The PDK used here is ASAP7 with modified .lib files: the timing, capacitance and power values were changed, while the .lef, .gds and wire RC files are unchanged. All results below are for the modified .lib, and differ from what the original PDK gives.

[src/rtl/lock_arb_pkg.sv]
// lock_arb_pkg: shared types and helpers for lock_rr_arbiter.
//   arb_state_e : arbiter FSM state (ARB_IDLE, ARB_BUSY)
//   idx_width() : width of a binary index covering n requesters (minimum 1)
package lock_arb_pkg;

  typedef enum logic {
    ARB_IDLE = 1'b0,
    ARB_BUSY = 1'b1
  } arb_state_e;

  function automatic int unsigned idx_width(input int unsigned n);
    return (n < 2) ? 1 : $clog2(n);
  endfunction

endpackage

[src/rtl/rr_pick.sv]
// rr_pick: combinational masked priority picker.
//   request_i    : one bit per requester
//   ptr_i        : round-robin search start index (ignored in fixed mode)
//   mode_rr_i    : 0 = lowest index wins, 1 = search upward from ptr_i with wrap
//   winner_oh_o  : one-hot winner (all zero when request_i is zero)
//   winner_idx_o : binary winner index (zero when request_i is zero)
module rr_pick
  import lock_arb_pkg::*;
#(
  parameter  int unsigned REQ_NUM = 3,
  localparam int unsigned IW      = idx_width(REQ_NUM)
) (
  input  logic [REQ_NUM-1:0] request_i,
  input  logic [IW-1:0]      ptr_i,
  input  logic               mode_rr_i,
  output logic [REQ_NUM-1:0] winner_oh_o,
  output logic [IW-1:0]      winner_idx_o
);

  int unsigned base;
  int unsigned idx;
  logic        found;

  // Walk REQ_NUM positions starting at base; the subtract-on-overflow wrap
  // keeps non-power-of-two requester counts correct (ptr_i < REQ_NUM).
  always_comb begin
    winner_oh_o  = '0;
    winner_idx_o = '0;
    found        = 1'b0;
    idx          = 0;
    base         = mode_rr_i ? 32'(ptr_i) : 0;
    for (int unsigned k = 0; k < REQ_NUM; k++) begin
      idx = base + k;
      if (idx >= REQ_NUM) idx = idx - REQ_NUM;
      if (!found && request_i[idx]) begin
        found             = 1'b1;
        winner_oh_o[idx]  = 1'b1;
        winner_idx_o      = IW'(idx);
      end
    end
  end

endmodule

[src/rtl/lock_rr_arbiter.sv]
// lock_rr_arbiter: locked-grant request arbiter, fixed or round-robin priority.
// A grant is held until the granted master pulses release_i; one idle cycle
// always separates consecutive grants.
//   clk           : system clock, rising edge
//   rstn          : asynchronous active-low reset
//   request       : per-requester request bits
//   request_valid : qualifies request, sampled only while idle
//   mode_rr       : 0 = fixed priority (lowest index), 1 = round-robin
//   release_i     : completion pulse from the granted master
//                   (named release_i because "release" is a reserved word)
//   grant         : registered one-hot grant
//   grant_index   : registered binary grant index
//   grant_valid   : registered, grant/grant_index meaningful
// Optional starvation guard: define LOCK_RR_ARBITER_STARVE_GUARD_EN.
module lock_rr_arbiter
  import lock_arb_pkg::*;
#(
  parameter  int unsigned REQ_NUM      = 3,
  parameter  int unsigned STARVE_LIMIT = 4,
  localparam int unsigned IW           = idx_width(REQ_NUM)
) (
  input  logic               clk,
  input  logic               rstn,
  input  logic [REQ_NUM-1:0] request,
  input  logic               request_valid,
  input  logic               mode_rr,
  input  logic               release_i,
  output logic [REQ_NUM-1:0] grant,
  output logic [IW-1:0]      grant_index,
  output logic               grant_valid
);

  localparam logic [IW-1:0] LAST_IDX = IW'(REQ_NUM - 1);

  arb_state_e         state_q, state_d;
  logic [IW-1:0]      ptr_q, ptr_d;
  logic [REQ_NUM-1:0] grant_q, grant_d;
  logic [IW-1:0]      idx_q, idx_d;
  logic               valid_q, valid_d;

  logic [REQ_NUM-1:0] pick_oh;
  logic [IW-1:0]      pick_idx;
  logic [REQ_NUM-1:0] win_oh;
  logic [IW-1:0]      win_idx;
  logic               arb;

  assign arb = (state_q == ARB_IDLE) && request_valid && (|request);

  rr_pick #(.REQ_NUM(REQ_NUM)) u_pick (
    .request_i    (request),
    .ptr_i        (ptr_q),
    .mode_rr_i    (mode_rr),
    .winner_oh_o  (pick_oh),
    .winner_idx_o (pick_idx)
  );

`ifdef LOCK_RR_ARBITER_STARVE_GUARD_EN
  localparam int unsigned CW = $clog2(STARVE_LIMIT + 1);
  localparam logic [CW-1:0] LIMIT = CW'(STARVE_LIMIT);

  logic [CW-1:0]      cnt_q [REQ_NUM];
  logic [CW-1:0]      cnt_d [REQ_NUM];
  logic [REQ_NUM-1:0] starved;
  logic [REQ_NUM-1:0] st_oh;
  logic [IW-1:0]      st_idx;

  always_comb begin
    starved = '0;
    for (int unsigned i = 0; i < REQ_NUM; i++) begin
      starved[i] = request[i] && (cnt_q[i] == LIMIT);
    end
  end

  // Starved requesters override the normal rule, lowest index first.
  rr_pick #(.REQ_NUM(REQ_NUM)) u_starve (
    .request_i    (starved),
    .ptr_i        ('0),
    .mode_rr_i    (1'b0),
    .winner_oh_o  (st_oh),
    .winner_idx_o (st_idx)
  );

  assign win_oh  = (|starved) ? st_oh  : pick_oh;
  assign win_idx = (|starved) ? st_idx : pick_idx;

  always_comb begin
    for (int unsigned i = 0; i < REQ_NUM; i++) begin
      cnt_d[i] = cnt_q[i];
      if (arb) begin
        if (win_oh[i])                          cnt_d[i] = '0;
        else if (request[i] && cnt_q[i] != LIMIT) cnt_d[i] = cnt_q[i] + 1'b1;
      end
    end
  end

  always_ff @(posedge clk or negedge rstn) begin
    if (!rstn) begin
      for (int unsigned i = 0; i < REQ_NUM; i++) cnt_q[i] <= '0;
    end else begin
      for (int unsigned i = 0; i < REQ_NUM; i++) cnt_q[i] <= cnt_d[i];
    end
  end
`else
  assign win_oh  = pick_oh;
  assign win_idx = pick_idx;
`endif

  always_comb begin
    state_d = state_q;
    ptr_d   = ptr_q;
    grant_d = grant_q;
    idx_d   = idx_q;
    valid_d = valid_q;
    case (state_q)
      ARB_IDLE: begin
        if (arb) begin
          grant_d = win_oh;
          idx_d   = win_idx;
          valid_d = 1'b1;
          state_d = ARB_BUSY;
          if (mode_rr) ptr_d = (win_idx == LAST_IDX) ? '0 : win_idx + 1'b1;
        end
      end
      ARB_BUSY: begin
        if (release_i) begin
          grant_d = '0;
          idx_d   = '0;
          valid_d = 1'b0;
          state_d = ARB_IDLE;
        end
      end
      default: begin
        grant_d = '0;
        idx_d   = '0;
        valid_d = 1'b0;
        state_d = ARB_IDLE;
      end
    endcase
  end

  always_ff @(posedge clk or negedge rstn) begin
    if (!rstn) begin
      state_q <= ARB_IDLE;
      ptr_q   <= '0;
      grant_q <= '0;
      idx_q   <= '0;
      valid_q <= 1'b0;
    end else begin
      state_q <= state_d;
      ptr_q   <= ptr_d;
      grant_q <= grant_d;
      idx_q   <= idx_d;
      valid_q <= valid_d;
    end
  end

  assign grant       = grant_q;
  assign grant_index = idx_q;
  assign grant_valid = valid_q;

endmodule

[config.mk]
export PLATFORM = asap7
export DESIGN_NAME = lock_rr_arbiter
export DESIGN_NICKNAME = d
export VERILOG_FILES = /design/src/rtl/lock_arb_pkg.sv /design/src/rtl/rr_pick.sv /design/src/rtl/lock_rr_arbiter.sv
export SDC_FILE = /design/constraint.sdc
export NUM_CORES = 1
export LEC_CHECK = 0
export BUFFER_PORTS_ARGS = -buffer_cell BUFx3_ASAP7_75t_R
export CAP_MARGIN = 20
export CORE_UTILIZATION = 30
export CORNER = TC
export CTS_BUF_LIST = BUFx4_ASAP7_75t_R BUFx8_ASAP7_75t_R BUFx16f_ASAP7_75t_R
export CTS_CLUSTER_SIZE = 25
export DETAILED_ROUTE_END_ITERATION = 16
export PLACE_DENSITY = 0.48
export SLEW_MARGIN = 5
export SYNTH_ARGS = -nofsm -noshare
export SYNTH_HDL_FRONTEND = slang
export SYNTH_SLANG_ARGS = --single-unit
export TC_NLDM_LIB_FILES = /design/modified/asap7sc7p5t_AO_RVT_TT_nldm_211120.lib /design/modified/asap7sc7p5t_INVBUF_RVT_TT_nldm_220122.lib /design/modified/asap7sc7p5t_OA_RVT_TT_nldm_211120.lib /design/modified/asap7sc7p5t_SIMPLE_RVT_TT_nldm_211120.lib /design/modified/asap7sc7p5t_SEQ_RVT_TT_nldm_220123.lib
[constraint.sdc]
# times in ps, capacitances in fF
create_clock -name clk -period 590 [get_ports clk]
set_input_delay 29.5 -clock clk [delete_from_list [all_inputs] [get_ports clk]]
set_output_delay 29.5 -clock clk [all_outputs]
set_load 2 [all_outputs]
[asap7_excerpts/config.mk]
# Excerpt of asap7/config.mk
# The design's config.mk overrides what is set with ?=.
export DONT_USE_CELLS          = *x1p*_ASAP7* *xp*_ASAP7*
export DONT_USE_CELLS          += SDF* ICG*
export PLACE_DENSITY ?= 0.60
export MIN_ROUTING_LAYER       ?= M2
export MIN_CLK_ROUTING_LAYER   ?= M4
export MAX_ROUTING_LAYER       ?= M7
[asap7_excerpts/tech.lef]
# Excerpt of asap7/lef/asap7_tech_1x_201209.lef
LAYER M2
  TYPE ROUTING ;
  DIRECTION HORIZONTAL ;
  WIDTH 0.018 ;
  PITCH 0.045 0.036 ;
END M2
LAYER M3
  TYPE ROUTING ;
  DIRECTION VERTICAL ;
  PITCH 0.036 ;
  WIDTH 0.018 ;
END M3
LAYER M4
  TYPE ROUTING ;
  DIRECTION HORIZONTAL ;
  PITCH 0.048 ;
  WIDTH 0.024 ;
END M4
LAYER M5
  TYPE ROUTING ;
  DIRECTION VERTICAL ;
  PITCH 0.048 ;
  WIDTH 0.024 ;
END M5
LAYER M6
  TYPE ROUTING ;
  DIRECTION HORIZONTAL ;
  PITCH 0.064 ;
  WIDTH 0.032 ;
END M6
LAYER M7
  TYPE ROUTING ;
  DIRECTION VERTICAL ;
  PITCH 0.064 ;
  WIDTH 0.032 ;
  TYPE ROUTING ;
  DIRECTION VERTICAL ;
END M7
# Excerpt of asap7/lef/asap7sc7p5t_28_R_1x_220121a.lef
SITE asap7sc7p5t
  CLASS CORE ;
  SIZE 0.054 BY 0.270 ;
END asap7sc7p5t
[asap7_excerpts/setRC.tcl]
# Excerpt of asap7/setRC.tcl
# Resistance in kohm and capacitance in fF, per um of wire. Final timing uses extracted values instead.
set_layer_rc -layer M2 -resistance 4.62311E-02 -capacitance 1.84542E-01
set_layer_rc -layer M3 -resistance 3.63251E-02 -capacitance 1.53955E-01
set_layer_rc -layer M4 -resistance 2.03083E-02 -capacitance 1.89434E-01
set_layer_rc -layer M5 -resistance 1.93005E-02 -capacitance 1.71593E-01
set_layer_rc -layer M6 -resistance 1.18619E-02 -capacitance 1.76146E-01
set_layer_rc -layer M7 -resistance 1.25311E-02 -capacitance 1.47030E-01
set_wire_rc -signal -resistance 3.23151E-02 -capacitance 1.73323E-01
set_wire_rc -clock -resistance 5.13971E-02 -capacitance 1.44549E-01
[asap7_excerpts/modified/cells.lib]
/* modified .lib (not the original values) */
/* An excerpt, not the whole library; the values are the modified ones that the flow read. It holds,
   for a selection of cell families, the type with the most total area after synthesis of run 1.
   Some cells of the worst setup path after synthesis of run 1 are included. Delay tables are given
   for some arcs of that path, cut to the rows and columns near its slews and loads. The other
   tables are samples, cut to their first index points. Units and nominal conditions, the same in
   each file, are given once. Everything else is left out. */
/* /design/modified/asap7sc7p5t_AO_RVT_TT_nldm_211120.lib (modified) */
library (asap7sc7p5t_AO_RVT_TT_nldm_211120) {
  delay_model : table_lookup;
  capacitive_load_unit (1,ff);
  leakage_power_unit : "1pW";
  time_unit : "1ps";
  voltage_unit : "1V";
  input_threshold_pct_fall : 50;
  input_threshold_pct_rise : 50;
  nom_voltage : 0.7;
  output_threshold_pct_fall : 50;
  output_threshold_pct_rise : 50;
  slew_lower_threshold_pct_fall : 10;
  slew_lower_threshold_pct_rise : 10;
  slew_upper_threshold_pct_fall : 90;
  slew_upper_threshold_pct_rise : 90;
  lu_table_template (delay_template_7x7_x1) {
    variable_1 : input_net_transition;
    variable_2 : total_output_net_capacitance;
  }
  power_lut_template (power_template_7x7_x1) {
    variable_1 : input_transition_time;
    variable_2 : total_output_net_capacitance;
  }
  cell (AO21x1_ASAP7_75t_R) {
    area : 0.08748;
    pin (Y) {
      direction : output;
      function : "(A1 * A2) + (B)";
      max_capacitance : 46.08;
      timing () {
        related_pin : "A1";
        timing_sense : positive_unate;
        timing_type : combinational;
        cell_fall (delay_template_7x7_x1) {
          index_1 ("5, 10, 20, 40");
          index_2 ("0.72, 1.44, 2.88");
          values ( \
            "30.1457, 34.7936, 42.8397", \
            "32.3878, 37.0416, 45.1029", \
            "37.3738, 42.0095, 50.0755", \
            "45.777, 50.5706, 58.7462" \
          );
        }
      }
    }
    pin (A1) {
      direction : input;
      capacitance : 0.539344;
    }
    pin (A2) {
      direction : input;
      capacitance : 0.552919;
    }
    pin (B) {
      direction : input;
      capacitance : 0.553615;
    }
  }
  cell (AO32x1_ASAP7_75t_R) {
    area : 0.11664;
    leakage_power () {
      value : 108.243;
    }
    pin (Y) {
      direction : output;
      function : "(A1 * A2 * A3) + (B1 * B2)";
      max_capacitance : 46.08;
      internal_power () {
        related_pin : "B2";
        when : "(!A1 * !A2 * !A3 * B1)";
        rise_power (power_template_7x7_x1) {
          index_1 ("5, 10, 20");
          index_2 ("0.72, 1.44, 2.88");
          values ( \
            "0.110952, 0.114976, 0.119122", \
            "0.108226, 0.112203, 0.116454", \
            "0.104043, 0.107014, 0.110156" \
          );
        }
      }
    }
    pin (A1) {
      direction : input;
      capacitance : 0.487327;
    }
    pin (A2) {
      direction : input;
      capacitance : 0.404366;
    }
    pin (A3) {
      direction : input;
      capacitance : 0.451367;
    }
    pin (B1) {
      direction : input;
      capacitance : 0.429759;
    }
    pin (B2) {
      direction : input;
      capacitance : 0.389099;
    }
  }
}
/* /design/modified/asap7sc7p5t_INVBUF_RVT_TT_nldm_220122.lib (modified) */
library (asap7sc7p5t_INVBUF_RVT_TT_nldm_211120) {
  lu_table_template (delay_template_7x7_x1) {
    variable_1 : input_net_transition;
    variable_2 : total_output_net_capacitance;
  }
  cell (BUFx12f_ASAP7_75t_R) {
    area : 0.26244;
    pin (Y) {
      direction : output;
      function : "A";
      max_capacitance : 368.64;
      timing () {
        related_pin : "A";
        timing_sense : positive_unate;
        timing_type : combinational;
        cell_rise (delay_template_7x7_x1) {
          index_1 ("40, 80");
          index_2 ("5.76, 11.52, 23.04");
          values ( \
            "26.3151, 29.0875, 33.9131", \
            "33.3405, 36.2286, 41.0906" \
          );
        }
      }
    }
    pin (A) {
      direction : input;
      capacitance : 2.53031;
    }
  }
  cell (BUFx2_ASAP7_75t_R) {
    area : 0.0729;
    leakage_power () {
      value : 185.539;
    }
    pin (Y) {
      direction : output;
      function : "A";
      max_capacitance : 92.16;
    }
    pin (A) {
      direction : input;
      capacitance : 0.577021;
    }
  }
  cell (BUFx3_ASAP7_75t_R) {
    area : 0.08748;
    pin (Y) {
      direction : output;
      function : "A";
      max_capacitance : 92.16;
      timing () {
        related_pin : "A";
        timing_sense : positive_unate;
        timing_type : combinational;
        cell_fall (delay_template_7x7_x1) {
          index_1 ("10, 20");
          index_2 ("1.44, 2.88, 5.76");
          values ( \
            "19.2495, 21.5947, 25.5398", \
            "23.1236, 25.4482, 29.3714" \
          );
        }
      }
    }
    pin (A) {
      direction : input;
      capacitance : 0.679957;
    }
  }
  cell (INVx1_ASAP7_75t_R) {
    area : 0.04374;
    leakage_power () {
      value : 49.1124;
    }
    pin (Y) {
      direction : output;
      function : "!A";
      max_capacitance : 46.08;
    }
    pin (A) {
      direction : input;
      capacitance : 0.675722;
    }
  }
  cell (INVx5_ASAP7_75t_R) {
    area : 0.10206;
    pin (Y) {
      direction : output;
      function : "!A";
      max_capacitance : 184.32;
      timing () {
        related_pin : "A";
        timing_sense : negative_unate;
        timing_type : combinational;
        cell_fall (delay_template_7x7_x1) {
          index_1 ("10, 20");
          index_2 ("2.88, 5.76");
          values ( \
            "11.9673, 15.6521", \
            "15.5684, 20.5953" \
          );
        }
      }
    }
    pin (A) {
      direction : input;
      capacitance : 3.16916;
    }
  }
}
/* /design/modified/asap7sc7p5t_OA_RVT_TT_nldm_211120.lib (modified) */
library (asap7sc7p5t_OA_RVT_TT_nldm_211120) {
  lu_table_template (delay_template_7x7_x1) {
    variable_1 : input_net_transition;
    variable_2 : total_output_net_capacitance;
  }
  cell (OAI21x1_ASAP7_75t_R) {
    area : 0.11664;
    leakage_power () {
      value : 238.144;
    }
    pin (Y) {
      direction : output;
      function : "(!A1 * !A2) + (!B)";
      max_capacitance : 46.08;
      timing () {
        related_pin : "A1";
        timing_sense : negative_unate;
        timing_type : combinational;
        cell_rise (delay_template_7x7_x1) {
          index_1 ("5, 10, 20");
          index_2 ("0.72, 1.44, 2.88");
          values ( \
            "11.0548, 14.1041, 20.1558", \
            "12.678, 15.7579, 21.8478", \
            "16.0449, 19.2846, 25.3957" \
          );
        }
      }
    }
    pin (A1) {
      direction : input;
      capacitance : 0.990036;
    }
    pin (A2) {
      direction : input;
      capacitance : 0.847722;
    }
    pin (B) {
      direction : input;
      capacitance : 1.11311;
    }
  }
}
/* /design/modified/asap7sc7p5t_SIMPLE_RVT_TT_nldm_211120.lib (modified) */
library (asap7sc7p5t_SIMPLE_RVT_TT_nldm_211120) {
  lu_table_template (delay_template_7x7_x1) {
    variable_1 : input_net_transition;
    variable_2 : total_output_net_capacitance;
  }
  power_lut_template (power_template_7x7_x1) {
    variable_1 : input_transition_time;
    variable_2 : total_output_net_capacitance;
  }
  cell (AND3x1_ASAP7_75t_R) {
    area : 0.08748;
    leakage_power () {
      value : 88.6688;
    }
    pin (Y) {
      direction : output;
      function : "(A * B * C)";
      max_capacitance : 46.08;
      timing () {
        related_pin : "A";
        timing_sense : positive_unate;
        timing_type : combinational;
        cell_rise (delay_template_7x7_x1) {
          index_1 ("5, 10");
          index_2 ("0.72, 1.44");
          values ( \
            "21.4651, 25.1719", \
            "22.735, 26.4881" \
          );
        }
      }
      internal_power () {
        related_pin : "C";
        rise_power (power_template_7x7_x1) {
          index_1 ("5, 10");
          index_2 ("0.72, 1.44");
          values ( \
            "0.156724, 0.163561", \
            "0.15157, 0.158094" \
          );
        }
      }
    }
    pin (A) {
      direction : input;
      capacitance : 0.619243;
    }
    pin (B) {
      direction : input;
      capacitance : 0.580666;
    }
    pin (C) {
      direction : input;
      capacitance : 0.579904;
    }
  }
  cell (NAND2x2_ASAP7_75t_R) {
    area : 0.1458;
    leakage_power () {
      value : 173.347;
    }
    pin (Y) {
      direction : output;
      function : "(!A) + (!B)";
      max_capacitance : 92.16;
      timing () {
        related_pin : "A";
        timing_sense : negative_unate;
        timing_type : combinational;
        cell_rise (delay_template_7x7_x1) {
          index_1 ("5, 10");
          index_2 ("1.44, 2.88, 5.76");
          values ( \
            "17.9359, 23.2187, 33.1635", \
            "20.8826, 26.0934, 36.3486" \
          );
        }
      }
    }
    pin (A) {
      direction : input;
      capacitance : 1.65296;
    }
    pin (B) {
      direction : input;
      capacitance : 1.75399;
    }
  }
  cell (OR2x2_ASAP7_75t_R) {
    area : 0.08748;
    leakage_power () {
      value : 156.193;
    }
    pin (Y) {
      direction : output;
      function : "(A) + (B)";
      max_capacitance : 92.16;
      timing () {
        related_pin : "A";
        timing_sense : positive_unate;
        timing_type : combinational;
        cell_rise (delay_template_7x7_x1) {
          index_1 ("5, 10, 20");
          index_2 ("1.44, 2.88");
          values ( \
            "27.2875, 32.2632", \
            "29.8894, 34.8886", \
            "34.8557, 39.7904" \
          );
        }
      }
    }
    pin (A) {
      direction : input;
      capacitance : 0.471247;
    }
    pin (B) {
      direction : input;
      capacitance : 0.484311;
    }
  }
  cell (TIEHIx1_ASAP7_75t_R) {
    area : 0.04374;
    leakage_power () {
      value : 1.42924;
    }
    pin (H) {
      direction : output;
      function : "1";
    }
  }
}
/* /design/modified/asap7sc7p5t_SEQ_RVT_TT_nldm_220123.lib (modified) */
library (asap7sc7p5t_SEQ_RVT_TT_nldm_220123) {
  lu_table_template (delay_template_7x7) {
    variable_1 : input_net_transition;
    variable_2 : total_output_net_capacitance;
  }
  power_lut_template (passive_power_template_7x1) {
    variable_1 : input_transition_time;
  }
  cell (DFFASRHQNx1_ASAP7_75t_R) {
    area : 0.37908;
    leakage_power () {
      value : 282.784;
    }
    pin (QN) {
      direction : output;
      function : "IQN";
      max_capacitance : 46.08;
      timing () {
        related_pin : "CLK";
        timing_sense : non_unate;
        timing_type : rising_edge;
        cell_rise (delay_template_7x7) {
          index_1 ("5, 10, 20");
          index_2 ("1.44, 2.88");
          values ( \
            "64.9435, 74.7518", \
            "66.9249, 76.74", \
            "70.8035, 80.608" \
          );
        }
      }
    }
    pin (CLK) {
      direction : input;
      capacitance : 0.541592;
      internal_power () {
        when : "(!D * !RESETN * !SETN * !QN)";
        rise_power (passive_power_template_7x1) {
          index_1 ("5, 10, 20");
          values ( \
            "0.269684, 0.266749, 0.26182" \
          );
        }
      }
    }
    pin (D) {
      direction : input;
      capacitance : 0.657164;
    }
    pin (RESETN) {
      direction : input;
      capacitance : 0.865554;
    }
    pin (SETN) {
      direction : input;
      capacitance : 1.26296;
    }
    ff (IQN,IQNN) {
      clear : "!SETN";
      clocked_on : "CLK";
      next_state : "!D";
      preset : "!RESETN";
    }
  }
}
Results with the modified .lib:
# Use of the excerpt's cells after synthesis of run 1
# cell_type count total_area_um2
set synth_cell_usage {}
lappend synth_cell_usage {DFFASRHQNx1 7 2.654}
lappend synth_cell_usage {AO32x1 5 0.583}
lappend synth_cell_usage {AND3x1 6 0.525}
lappend synth_cell_usage {OAI21x1 4 0.467}
lappend synth_cell_usage {AO21x1 5 0.437}
lappend synth_cell_usage {BUFx2 5 0.364}
lappend synth_cell_usage {NAND2x2 2 0.292}
lappend synth_cell_usage {BUFx12f 1 0.262}
lappend synth_cell_usage {INVx1 5 0.219}
lappend synth_cell_usage {INVx5 2 0.204}
lappend synth_cell_usage {OR2x2 2 0.175}
lappend synth_cell_usage {BUFx3 1 0.087}
lappend synth_cell_usage {TIEHIx1 1 0.044}
lappend synth_cell_usage {{other types (7)} 8 0.758}
lappend synth_cell_usage {{all cells} 54 7.071}

# Cell delays on the worst setup path before layout of run 1
# Ideal clock, no wire load.
dict set report synth_launch {
  path_kind {reg-to-reg}
  launch_clock_arrival_ps 0.0
}
# cell_type arc edge_in_out input_slew_ps output_load_fF arc_delay_ps
set synth_arcs {}
lappend synth_arcs {DFFASRHQNx1 {CLK -> QN} {rise -> rise} 0.0 2.53 70.4}
lappend synth_arcs {BUFx12f {A -> Y} {rise -> rise} 41.6 7.73 27.5}
lappend synth_arcs {INVx5 {A -> Y} {rise -> fall} 12.6 1.70 11.3}
lappend synth_arcs {AO21x1 {A1 -> Y} {fall -> fall} 10.2 0.43 30.6}
lappend synth_arcs {AO32x1 {B1 -> Y} {fall -> fall} 12.3 0.43 44.1}
lappend synth_arcs {AO32x1 {B1 -> Y} {fall -> fall} 15.5 0.68 47.4}
lappend synth_arcs {BUFx3 {A -> Y} {fall -> fall} 17.9 0.65 21.0}
dict set report synth_capture {
  arrival_ps 252.3
  required_ps 580.9
  setup_slack_ps 328.6
}

Results with the modified .lib:
==> results of run 1 <==
[per-stage QoR]
| step | cell area, um^2 | worst slack, ps | hold slack (ps) |
|---|---|---|---|
| finish | 9.37 | 314 | 4.30 |
| global route | 9.37 | 306 | 4.80 |
| CTS | 9.37 | 316 | 5.31 |
| detailed placement | 8.75 | 313 | 23.6 |
| global placement | 8.75 | 314 | 23.6 |
| floorplan | 7.33 | 329 | 5.16 |
[routing by layer]
layer  global-route usage  wire (um)  part of all wire  up-vias
M1                      -          -                 -      210
M2                 0.0768         55              0.41      298
M3                 0.0714         63              0.47       32
M4                 0.0197          9             0.067        8
M5                 0.0149          5             0.037        0
M6                      0          0                 0        0
M7                      0          0                 0        -
[worst max path at each step]
stage | startpoint | end | cells after the start
after global routing | ptr_q[0] | grant[2] | 4
after CTS | ptr_q[0] | grant[2] | 4
after floorplan | ptr_q[0] | grant[2] | 6
final | ptr_q[0] | grant[2] | 4
after global placement | ptr_q[0] | grant[2] | 4
after detailed placement | ptr_q[0] | grant[2] | 4
[registers in the layout, indices dropped and copies added (netlist names)]
signal,count
grant,2
grant_index,1
grant_valid,1
ptr_q,2
state_q,1
[worst max-delay path, cell delays in order, from the launching register on]
cell                     delay [ps]
DFFASRHQNx1_ASAP7_75t_R         108
INVx5_ASAP7_75t_R                25
AO21x1_ASAP7_75t_R               41
AO32x1_ASAP7_75t_R               46
AO32x1_ASAP7_75t_R               49
[power by group through the flow]
stage | Clock, uW | Sequential (uW) | Combinational (uW)
floorplan | 0 | 18.7 | 26.1
global placement | 0 | 20.6 | 25.2
detailed placement | 0 | 20.6 | 25.2
CTS | 23.2 | 20.3 | 25.8
global route | 23.6 | 20.6 | 26.8
finish | 23.0 | 20.4 | 25.7
[cell type report]
class                      instances  area share
multi-input combinational         30       0.331
sequential                         7       0.283
timing repair buffer              16       0.145
tap                               34       0.106
inverter                           9      0.0591
clock buffer                       4      0.0435
tie                                7      0.0327
[timing repair]
| item | CTS | global route |
|---|---|---|
| setup buffers | 0 | 0 |
| hold buffers | 3 | 0 |
| endpoints found under the hold margin | 8 | 0 |
| endpoints found under the setup margin | 0 | 0 |
[cells by family (layout without fill, tap and decap cells)]
group / Yosys count / after routing
AOI/OAI and AO/OA: 17 / 17
buffers and inverters: 16 / 29
and+or+nand+nor: 13 / 13
DFF: 7 / 7
other: 1 / 7
[cells in the final DEF, fill, tap and decap left out]
cell	synthesis	routed
OA211x2_ASAP7_75t_R	1	1
BUFx4_ASAP7_75t_R	0	4
NAND2x1_ASAP7_75t_R	1	1
AND3x1_ASAP7_75t_R	6	6
TIEHIx1_ASAP7_75t_R	1	7
AO21x1_ASAP7_75t_R	5	5
INVx5_ASAP7_75t_R	2	2
OAI21x1_ASAP7_75t_R	4	4
DFFASRHQNx1_ASAP7_75t_R	7	7
INVx1_ASAP7_75t_R	5	5
BUFx2_ASAP7_75t_R	5	3
OA21x2_ASAP7_75t_R	1	1
INVx3_ASAP7_75t_R	1	1
NAND2x2_ASAP7_75t_R	2	2
AND2x2_ASAP7_75t_R	2	2
BUFx3_ASAP7_75t_R	1	13
AO32x1_ASAP7_75t_R	5	5
INVx2_ASAP7_75t_R	1	1
OR2x2_ASAP7_75t_R	2	2
AOI22x1_ASAP7_75t_R	1	1
==> flow_metrics.env, run 1 <==
export IMPL_htreeDepth=1
export IMPL_cellLeakagePower_uw=0.00747
export IMPL_slew_violations=0
export IMPL_via_per_inst=5.12
export IMPL_worst_r2r_setup_slack_ps=314
export IMPL_synth_adder_area_share=0
export IMPL_finalSetupViolations=0
export IMPL_grt_pass1_vias=559
export IMPL_internal_power_uw=47.9
export IMPL_route_detailed_drc=0
export IMPL_synth_seq_area_share=0.375
export IMPL_p_seq_frac=0.295
export IMPL_power_density_nw_per_um2=7360
export IMPL_design_core_area_um2=22.1
export IMPL_util_after_layout=0.425
export IMPL_unrepaired_setup_endpoints_after_global_routing="no"
export IMPL_finalSetupTns_ps=0
export IMPL_grt_ovfl_total=0
export IMPL_cap_violations=0
export IMPL_most_numerous_cell_in_the_yosys_netlist="DFFASRHQNx1_ASAP7_75t_R"
export IMPL_insertion_delay_ps=49
export IMPL_end_kind="flip-flop"
export IMPL_filler_instances=117
export IMPL_tritoncts_clock_tree="built"
export IMPL_worst_ep_arrival_time_ps=319
export IMPL_vdd_ir_drop_max_mv=2.41
export IMPL_vias=548
export IMPL_synth_ff_latch_count=7
export IMPL_path_max_fanout=7
export IMPL_clockBufferDepth=2
export IMPL_routed_wirelength_um=134
export IMPL_power_share_combinational=0.372
export IMPL_synth_compound_gate_area_share=0.262
export IMPL_ys_warnings_count=1
export IMPL_max_fclk_ghz=3.62
export IMPL_clock_root_buffer="BUFx4_ASAP7_75t_R"
export IMPL_row_count=17
export IMPL_portBuffers=13
export IMPL_switching_part_of_the_total=0.306
export IMPL_synth_xor_area_frac=0
export IMPL_synthArstFlopShare=1.00
export IMPL_synth_simple_area_share=0.177
export IMPL_clock_period_minus_worst_slack_ps=276
export IMPL_power_net_switching_uw=21.1
export IMPL_holdCritPathClass="in2async"
export IMPL_grt_total_usage=0.0373
export IMPL_die_w_um=6.85
export IMPL_relSlewSlack=0.679
export IMPL_ys_flop_type="DFFASRHQNx1_ASAP7_75t_R"
export IMPL_drt_first_pass_iters=2
export IMPL_post_cts_resized_instances=0
export IMPL_synth_top_cell_area_share=0.375
export IMPL_fin_skew_ps=2.09
export IMPL_post_route_antenna_net_violation_count=0
export IMPL_ff2ff_path_depth=4
export IMPL_syn_to_final_growth_pct=32.6
export IMPL_reg2reg_to="grant[2]"
export IMPL_post_synth_num_cell_types=20
export IMPL_total_standard_cell_area_after_synthesis_um2=7.07
export IMPL_outcome="complete, no violations"
export IMPL_drt_wirelength_per_cell_um=1.25
export IMPL_netlist_top_cells_count="DFFASRHQNx1_ASAP7_75t_R (7), AND3x1_ASAP7_75t_R (6)"
export IMPL_syn_instance_count=54
export IMPL_floorplan_io_pins=14
export IMPL_avgSynthCellArea_um2=0.131
export IMPL_floorplan_initialDensity=0.321
export IMPL_cell_accounting_for_the_most_synthesized_area="DFFASRHQNx1_ASAP7_75t_R"
export IMPL_seqCellArea_um2=2.65
export IMPL_worst_setup_path_start_kind="flip-flop"
export IMPL_first_pass_grt_wire_length_um=229
export IMPL_clk_pin_slew_worst_paths_ps=15
export IMPL_main_combinational_cell_family_by_area_after_synthesis="compound AO/OA/AOI/OAI gates"
export IMPL_area_of_the_die_um2=47.0
export IMPL_final_hold_violation_count=0
export IMPL_grt_start_max_net_pins=8
export IMPL_gp_routability_congestion=0.471
export IMPL_post_place_cells=100
export IMPL_hpwl_dp_um=105
export IMPL_multi_input_comb_area_um2=3.11
export IMPL_final_layout_size_suffix_gt1_frac=0.438
export IMPL_cell_types_with_the_largest_area_share_after_synthesis="DFFASRHQNx1_ASAP7_75t_R (38%), AO32x1_ASAP7_75t_R (8.2%), AND3x1_ASAP7_75t_R (7.4%)"
export IMPL_cts_buffers=3
export IMPL_tightest_slew_ps=103
export IMPL_die_h_um=6.85
export IMPL_drc_marker_count_from_the_first_detailed_route_iteration=2
export IMPL_p_clk_frac=0.333
export IMPL_min_period_over_period=0.468
export IMPL_total_power_uw=69.0
export IMPL_finalNetCount=82
export IMPL_clock_sinks=7
export IMPL_criticalPathCategory="reg2reg"
export IMPL_final_cells=107
export IMPL_critical_path_required_ps=633
export IMPL_crit_reg2reg_launch="ptr_q[0]"
export IMPL_antenna_diode_count=0
Note: power is estimated with default switching activity, not from simulation.
==> run 2: changes to the inputs <==
PLACE_DENSITY = 0.49   (was 0.48)
clock period = 220 ps   (was 590 ps; I/O delays follow)
Results with the modified .lib:
==> run 2 against run 1 <==
The flow now finishes with violations (setup timing). Core utilization grew 4.7 points. Routed wire length rose by 9.7%. Cell count increased by 11%. Maximum frequency up 9.0%. Critical endpoint unchanged.
==> flow_metrics.env, run 2 (synthesis results as in run 1) <==
export IMPL_clk_pin_slew_worst_paths_ps=16
export IMPL_path_max_fanout=3
export IMPL_hpwl_dp_um=112
export IMPL_cellLeakagePower_uw=0.00934
export IMPL_post_route_antenna_net_violation_count=0
export IMPL_tightest_slew_ps=57.4
export IMPL_commonest_non_fill_non_tap_cell_in_the_layout="BUFx3_ASAP7_75t_R"
export IMPL_vdd_ir_drop_max_mv=4.53
export IMPL_drt_wirelength_per_cell_um=1.24
export IMPL_finalSetupViolations=4
export IMPL_final_cell_mix="BUFx3_ASAP7_75t_R (23), DFFASRHQNx1_ASAP7_75t_R (7), TIEHIx1_ASAP7_75t_R (7)"
export IMPL_power_share_combinational=0.459
export IMPL_p_clk_frac=0.302
export IMPL_first_pass_grt_wire_length_um=242
export IMPL_end_kind="flip-flop"
export IMPL_p_seq_frac=0.239
export IMPL_clock_root_buffer="BUFx4_ASAP7_75t_R"
export IMPL_grt_total_usage=0.0407
export IMPL_portBuffers=13
export IMPL_die_w_um=6.85
export IMPL_row_count=17
export IMPL_worst_setup_path_start_kind="flip-flop"
export IMPL_gp_routability_congestion=0.471
export IMPL_holdCritPathClass="in2async"
export IMPL_clock_sinks=7
export IMPL_worst_ep_arrival_time_ps=298
export IMPL_final_hold_violation_count=0
export IMPL_antenna_diode_count=0
export IMPL_floorplan_initialDensity=0.321
export IMPL_vias=603
export IMPL_internal_power_uw=147
export IMPL_unrepaired_setup_endpoints_after_global_routing="yes"
export IMPL_min_period_over_period=1.15
export IMPL_critical_path_required_ps=265
export IMPL_htreeDepth=1
export IMPL_criticalPathCategory="reg2reg"
export IMPL_finalNetCount=94
export IMPL_clock_period_minus_worst_slack_ps=253
export IMPL_switching_part_of_the_total=0.294
export IMPL_max_fclk_ghz=3.95
export IMPL_relSlewSlack=0.821
export IMPL_outcome="finished, violations left"
export IMPL_grt_pass1_vias=573
export IMPL_die_h_um=6.85
export IMPL_cap_violations=0
export IMPL_area_of_the_die_um2=47.0
export IMPL_insertion_delay_ps=50
export IMPL_final_layout_size_suffix_gt1_frac=0.529
export IMPL_drc_marker_count_from_the_first_detailed_route_iteration=11
export IMPL_failing_checks="setup timing"
export IMPL_syn_to_final_growth_pct=47.2
export IMPL_drt_first_pass_iters=2
export IMPL_slew_violations=0
export IMPL_clockBufferDepth=2
export IMPL_grt_start_max_net_pins=8
export IMPL_fin_skew_ps=2.10
export IMPL_tritoncts_clock_tree="built"
export IMPL_via_per_inst=5.07
export IMPL_cts_buffers=3
export IMPL_post_route_worst_setup_slack_ps=-33.2
export IMPL_floorplan_io_pins=14
export IMPL_power_density_nw_per_um2=20000
export IMPL_dp_slack_ps=-32.9
export IMPL_power_net_switching_uw=61.4
export IMPL_util_after_layout=0.472
export IMPL_design_core_area_um2=22.1
export IMPL_grt_ovfl_total=0
export IMPL_route_detailed_drc=0
export IMPL_post_cts_resized_instances=0
export IMPL_routed_wirelength_um=147
-- run 2: power by group through the flow --
stage	logic, uW	registers, uW	clock network (uW)
floorplan	69.6	49.5	0
global placement	83.9	50.5	0
detailed placement	83.3	50.6	0
CTS	89.2	49.9	63.1
global route	99.5	50.4	64.8
finish	95.7	49.9	62.9
-- run 2: critical path, stage by stage, from the launching register on --
cell and delay, ps:
DFFASRHQNx1_ASAP7_75t_R 85, AND2x2_ASAP7_75t_R 32, AO21x1_ASAP7_75t_R 32, AO32x1_ASAP7_75t_R 49
AO32x1_ASAP7_75t_R 50
-- run 2: cell type report --
| type | instances | area, um^2 |
|---|---|---|
| flip-flops and latches | 7 | 2.65 |
| multi-input cells | 30 | 3.11 |
| inverters | 9 | 0.569 |
| clock buffers | 4 | 0.408 |
| fillers | 137 | 11.6 |
| repair buffers | 28 | 2.38 |
| tie cells | 7 | 0.306 |
| well taps | 34 | 0.991 |
-- run 2: final timing paths --
check | from | end | slack (ps) | cells after the start
worst max-delay path | ptr_q[1] | grant[2] | -33 | 4
worst min-delay path | rstn | ptr_q[1] | 2 | 4
worst max register to register | ptr_q[1] | grant[2] | -33 | 4
worst min register to register | state_q | state_q | 84 | 2
max in group asynchronous | rstn | state_q | 202 | 4
min in group clk | mode_rr | ptr_q[1] | 5 | 2
-- run 2: timing repair --
action                                  CTS  global route
endpoints found under the hold margin     8             0
setup buffers                             1             2
hold buffers                              5             0
endpoints found under the setup margin    4             5
pin swaps                                 3             5
-- run 2: layer usage --
layer  wire [um]  global-route usage
M2            56              0.0805
M3            68              0.0773
M4            14              0.0197
M5             7              0.0228
M6             0                   0
M7             0                   0
-- run 2: metrics by stage --
| step | hold slack, ps | std cells | cell area (um^2) | setup TNS [ps] | total power [uW] |
|---|---|---|---|---|---|
| 2_1_floorplan | -13.3 | 60 | 7.32 | -102 | 119 |
| 3_3_place_gp | 5.22 | 107 | 9.37 | -87.9 | 134 |
| 3_5_place_dp | 5.00 | 107 | 9.37 | -88.9 | 134 |
| 4_1_cts | 3.34 | 117 | 10.2 | -69.2 | 202 |
| 5_1_grt | 2.47 | 119 | 10.4 | -112 | 215 |
| 6_report | 1.74 | 119 | 10.4 | -84.5 | 209 |
==> run 3: changes to the inputs <==
--- a/config.mk
+++ b/config.mk
@@ -6,5 +6,4 @@
 export NUM_CORES = 1
 export LEC_CHECK = 0
-export BUFFER_PORTS_ARGS = -buffer_cell BUFx3_ASAP7_75t_R
 export CAP_MARGIN = 20
 export CORE_UTILIZATION = 30
@@ -13,5 +12,6 @@
 export CTS_CLUSTER_SIZE = 25
 export DETAILED_ROUTE_END_ITERATION = 16
-export PLACE_DENSITY = 0.49
+export DONT_BUFFER_PORTS = 1
+export PLACE_DENSITY = 0.44
 export SLEW_MARGIN = 5
 export SYNTH_ARGS = -nofsm -noshare
==> constraint.sdc (replaced) <==
# times in ps, capacitances in fF
create_clock -name clk -period 220 [get_ports clk]
set_input_delay 11 -clock clk [delete_from_list [all_inputs] [get_ports clk]]
set_output_delay 11 -clock clk [all_outputs]
set_load 10 [all_outputs]
Results with the modified .lib:
==> run 3 against run 2 <==
The flow still finishes with violations (setup timing). Sequential share of layout area increased by 0.70 points. Die area unchanged. Worst setup slack improved by 7.0 ps. Critical endpoint is now ptr_q[0]. Routed wire length rose by 5.4%. Total power is 8.9% higher. Largest cell class unchanged. First-iteration DRC count fell by 36%.
==> flow_metrics.env, run 3 (synthesis results as in run 1) <==
export IMPL_outcome="finished, violations left"
export IMPL_failing_checks="setup timing"
export IMPL_area_of_the_die_um2=47.0
export IMPL_finalSetupTns_ps=-101
export IMPL_post_place_cells=96
export IMPL_path_max_fanout=2
export IMPL_final_layout_size_suffix_gt1_frac=0.543
export IMPL_grt_start_max_net_pins=8
export IMPL_insertion_delay_ps=49
export IMPL_finalSetupViolations=5
export IMPL_critical_path_required_ps=244
export IMPL_die_h_um=6.85
export IMPL_antenna_diode_count=0
export IMPL_grt_total_usage=0.0440
export IMPL_cellLeakagePower_uw=0.00869
export IMPL_tritoncts_clock_tree="built"
export IMPL_routed_wirelength_um=155
export IMPL_finalNetCount=90
export IMPL_routed_wl_m4_um=16
export IMPL_power_density_nw_per_um2=22400
export IMPL_min_period_over_period=1.12
export IMPL_max_fclk_ghz=4.06
export IMPL_slew_violations=0
export IMPL_via_per_inst=5.02
export IMPL_floorplan_initialDensity=0.321
export IMPL_vias=577
export IMPL_drt_wirelength_per_cell_um=1.35
export IMPL_grt_pass1_vias=566
export IMPL_timing_critical_path_to="ptr_q[0]"
export IMPL_routedLengthm2_um=58
export IMPL_final_cells=115
export IMPL_post_route_antenna_net_violation_count=0
export IMPL_min_delay_start="request[0]"
export IMPL_unrepaired_setup_endpoints_after_global_routing="yes"
export IMPL_clock_period_minus_worst_slack_ps=246
export IMPL_instance_count_on_the_critical_path=4
export IMPL_cp_cell_sequence="BUFx3 > OR2x2 > AO21x1 > AOI22x1"
export IMPL_route_detailed_drc=0
export IMPL_crit_reg2reg_launch="ptr_q[0]"
export IMPL_tightest_slew_ps=70.4
export IMPL_clock_sinks=7
export IMPL_ff2ff_path_depth=4
export IMPL_gp_routability_congestion=0.484
export IMPL_cap_violations=0
export IMPL_drt_first_pass_iters=2
export IMPL_drc_marker_count_from_the_first_detailed_route_iteration=7
export IMPL_hold_ws_ps=0.881
export IMPL_grt_ovfl_total=0
export IMPL_floorplan_io_pins=14
export IMPL_clock_root_buffer="BUFx4_ASAP7_75t_R"
export IMPL_critical_path_buf_inv_count=1
export IMPL_design_core_area_um2=22.1
export IMPL_row_count=17
export IMPL_critical_path_slowest_cell="DFFASRHQNx1_ASAP7_75t_R"
export IMPL_vdd_ir_drop_max_mv=7.80
export IMPL_worst_setup_path_start_kind="flip-flop"
export IMPL_die_w_um=6.85
export IMPL_final_hold_violation_count=0
export IMPL_post_route_worst_setup_slack_ps=-26.2
export IMPL_worst_r2r_setup_slack_ps=-26
export IMPL_final_cell_area_um2=10.1
export IMPL_hpwl_dp_um=114
export IMPL_end_kind="flip-flop"
export IMPL_clockBufferDepth=2
export IMPL_portBuffers=0
export IMPL_holdCritPathClass="in2reg"
export IMPL_cts_buffers=3
export IMPL_m3_length_um=73
export IMPL_syn_to_final_growth_pct=43.3
export IMPL_first_pass_grt_wire_length_um=259
export IMPL_reg2reg_to="ptr_q[0]"
export IMPL_criticalPathCategory="reg2reg"
export IMPL_timing_critical_path_slowest_cell_delay_ps=87
export IMPL_htreeDepth=1
export IMPL_crit_family="flip-flops"
export IMPL_post_dp_cell_area_um2=8.51
export IMPL_worst_ep_arrival_time_ps=270
export IMPL_fin_skew_ps=1.12
export IMPL_relSlewSlack=0.780
export IMPL_clk_pin_slew_worst_paths_ps=14
export IMPL_crit_start="ptr_q[0]"
export IMPL_final_cell_mix="BUFx2_ASAP7_75t_R (11), BUFx3_ASAP7_75t_R (11), DFFASRHQNx1_ASAP7_75t_R (7), TIEHIx1_ASAP7_75t_R (7), AND3x1_ASAP7_75t_R (6)"
## run 3: cell types whose count changed in the layout (fill, tap and decap cells not counted)
| cell | previous run | this run |
|---|---|---|
| BUFx3_ASAP7_75t_R | 23 | 11 |
| INVx1_ASAP7_75t_R | 4 | 1 |
| INVx2_ASAP7_75t_R | 2 | 5 |
| BUFx6f_ASAP7_75t_R | 0 | 2 |
| BUFx2_ASAP7_75t_R | 5 | 11 |
## run 3: final cells by class
class / instances / area, um^2
timing repair buffer: 24 / 2.06
inverter: 9 / 0.612
fill: 129 / 11.9
clock buffer: 4 / 0.408
multi-input combinational: 30 / 3.11
tap: 34 / 0.991
sequential: 7 / 2.65
tie: 7 / 0.306
## run 3: worst min path at each step
stage | endpoint | depth (start not counted)
final | grant_valid | 2
after global routing | grant_valid | 2
after CTS | grant_valid | 2
after detailed placement | grant_index[0] | 0
after global placement | grant_index[0] | 0
after floorplan | grant[0] | 0
## run 3: worst register-to-register path, stage delays in order, from the launching register on
cell	delay (ps)
DFFASRHQNx1_ASAP7_75t_R	87
BUFx3_ASAP7_75t_R	34
OR2x2_ASAP7_75t_R	34
AO21x1_ASAP7_75t_R	37
AOI22x1_ASAP7_75t_R	29
## run 3: metrics by stage
step	utilization	worst slack, ps	power (uW)
3_3_place_gp	0.386	-31.7	143
4_1_cts	0.459	-26.3	227
5_1_grt	0.459	-32.1	233
2_1_floorplan	-	-41.1	140
6_report	0.459	-26.2	227
3_5_place_dp	0.386	-30.6	142
## run 3: layer usage
layer,global-route usage,up-vias,part of all wire
M3,0.0851,39,0.47
M7,0,-,0
M1,-,226,-
M2,0.0894,303,0.37
M4,0.0292,9,0.10
M5,0.0123,0,0.045
M6,0,0,0
## run 3: timing repair
action                                  4_1_cts  5_1_grt
resized for setup                             2        0
hold endpoints to repair                     14        0
endpoints found under the setup margin        4        5
pin swaps                                     4        2
cloned                                        0        0
setup buffers                                 4        0
hold buffers                                 11        0
## run 3: where the power goes
group / internal [uW] / total (uW) / switching [uW] / leakage (uW)
logic: 59.0 / 115 / 55.8 / 0.00689
clock network: 45.5 / 61.3 / 15.8 / 0.000649
registers: 43.0 / 51.0 / 7.95 / 0.00115
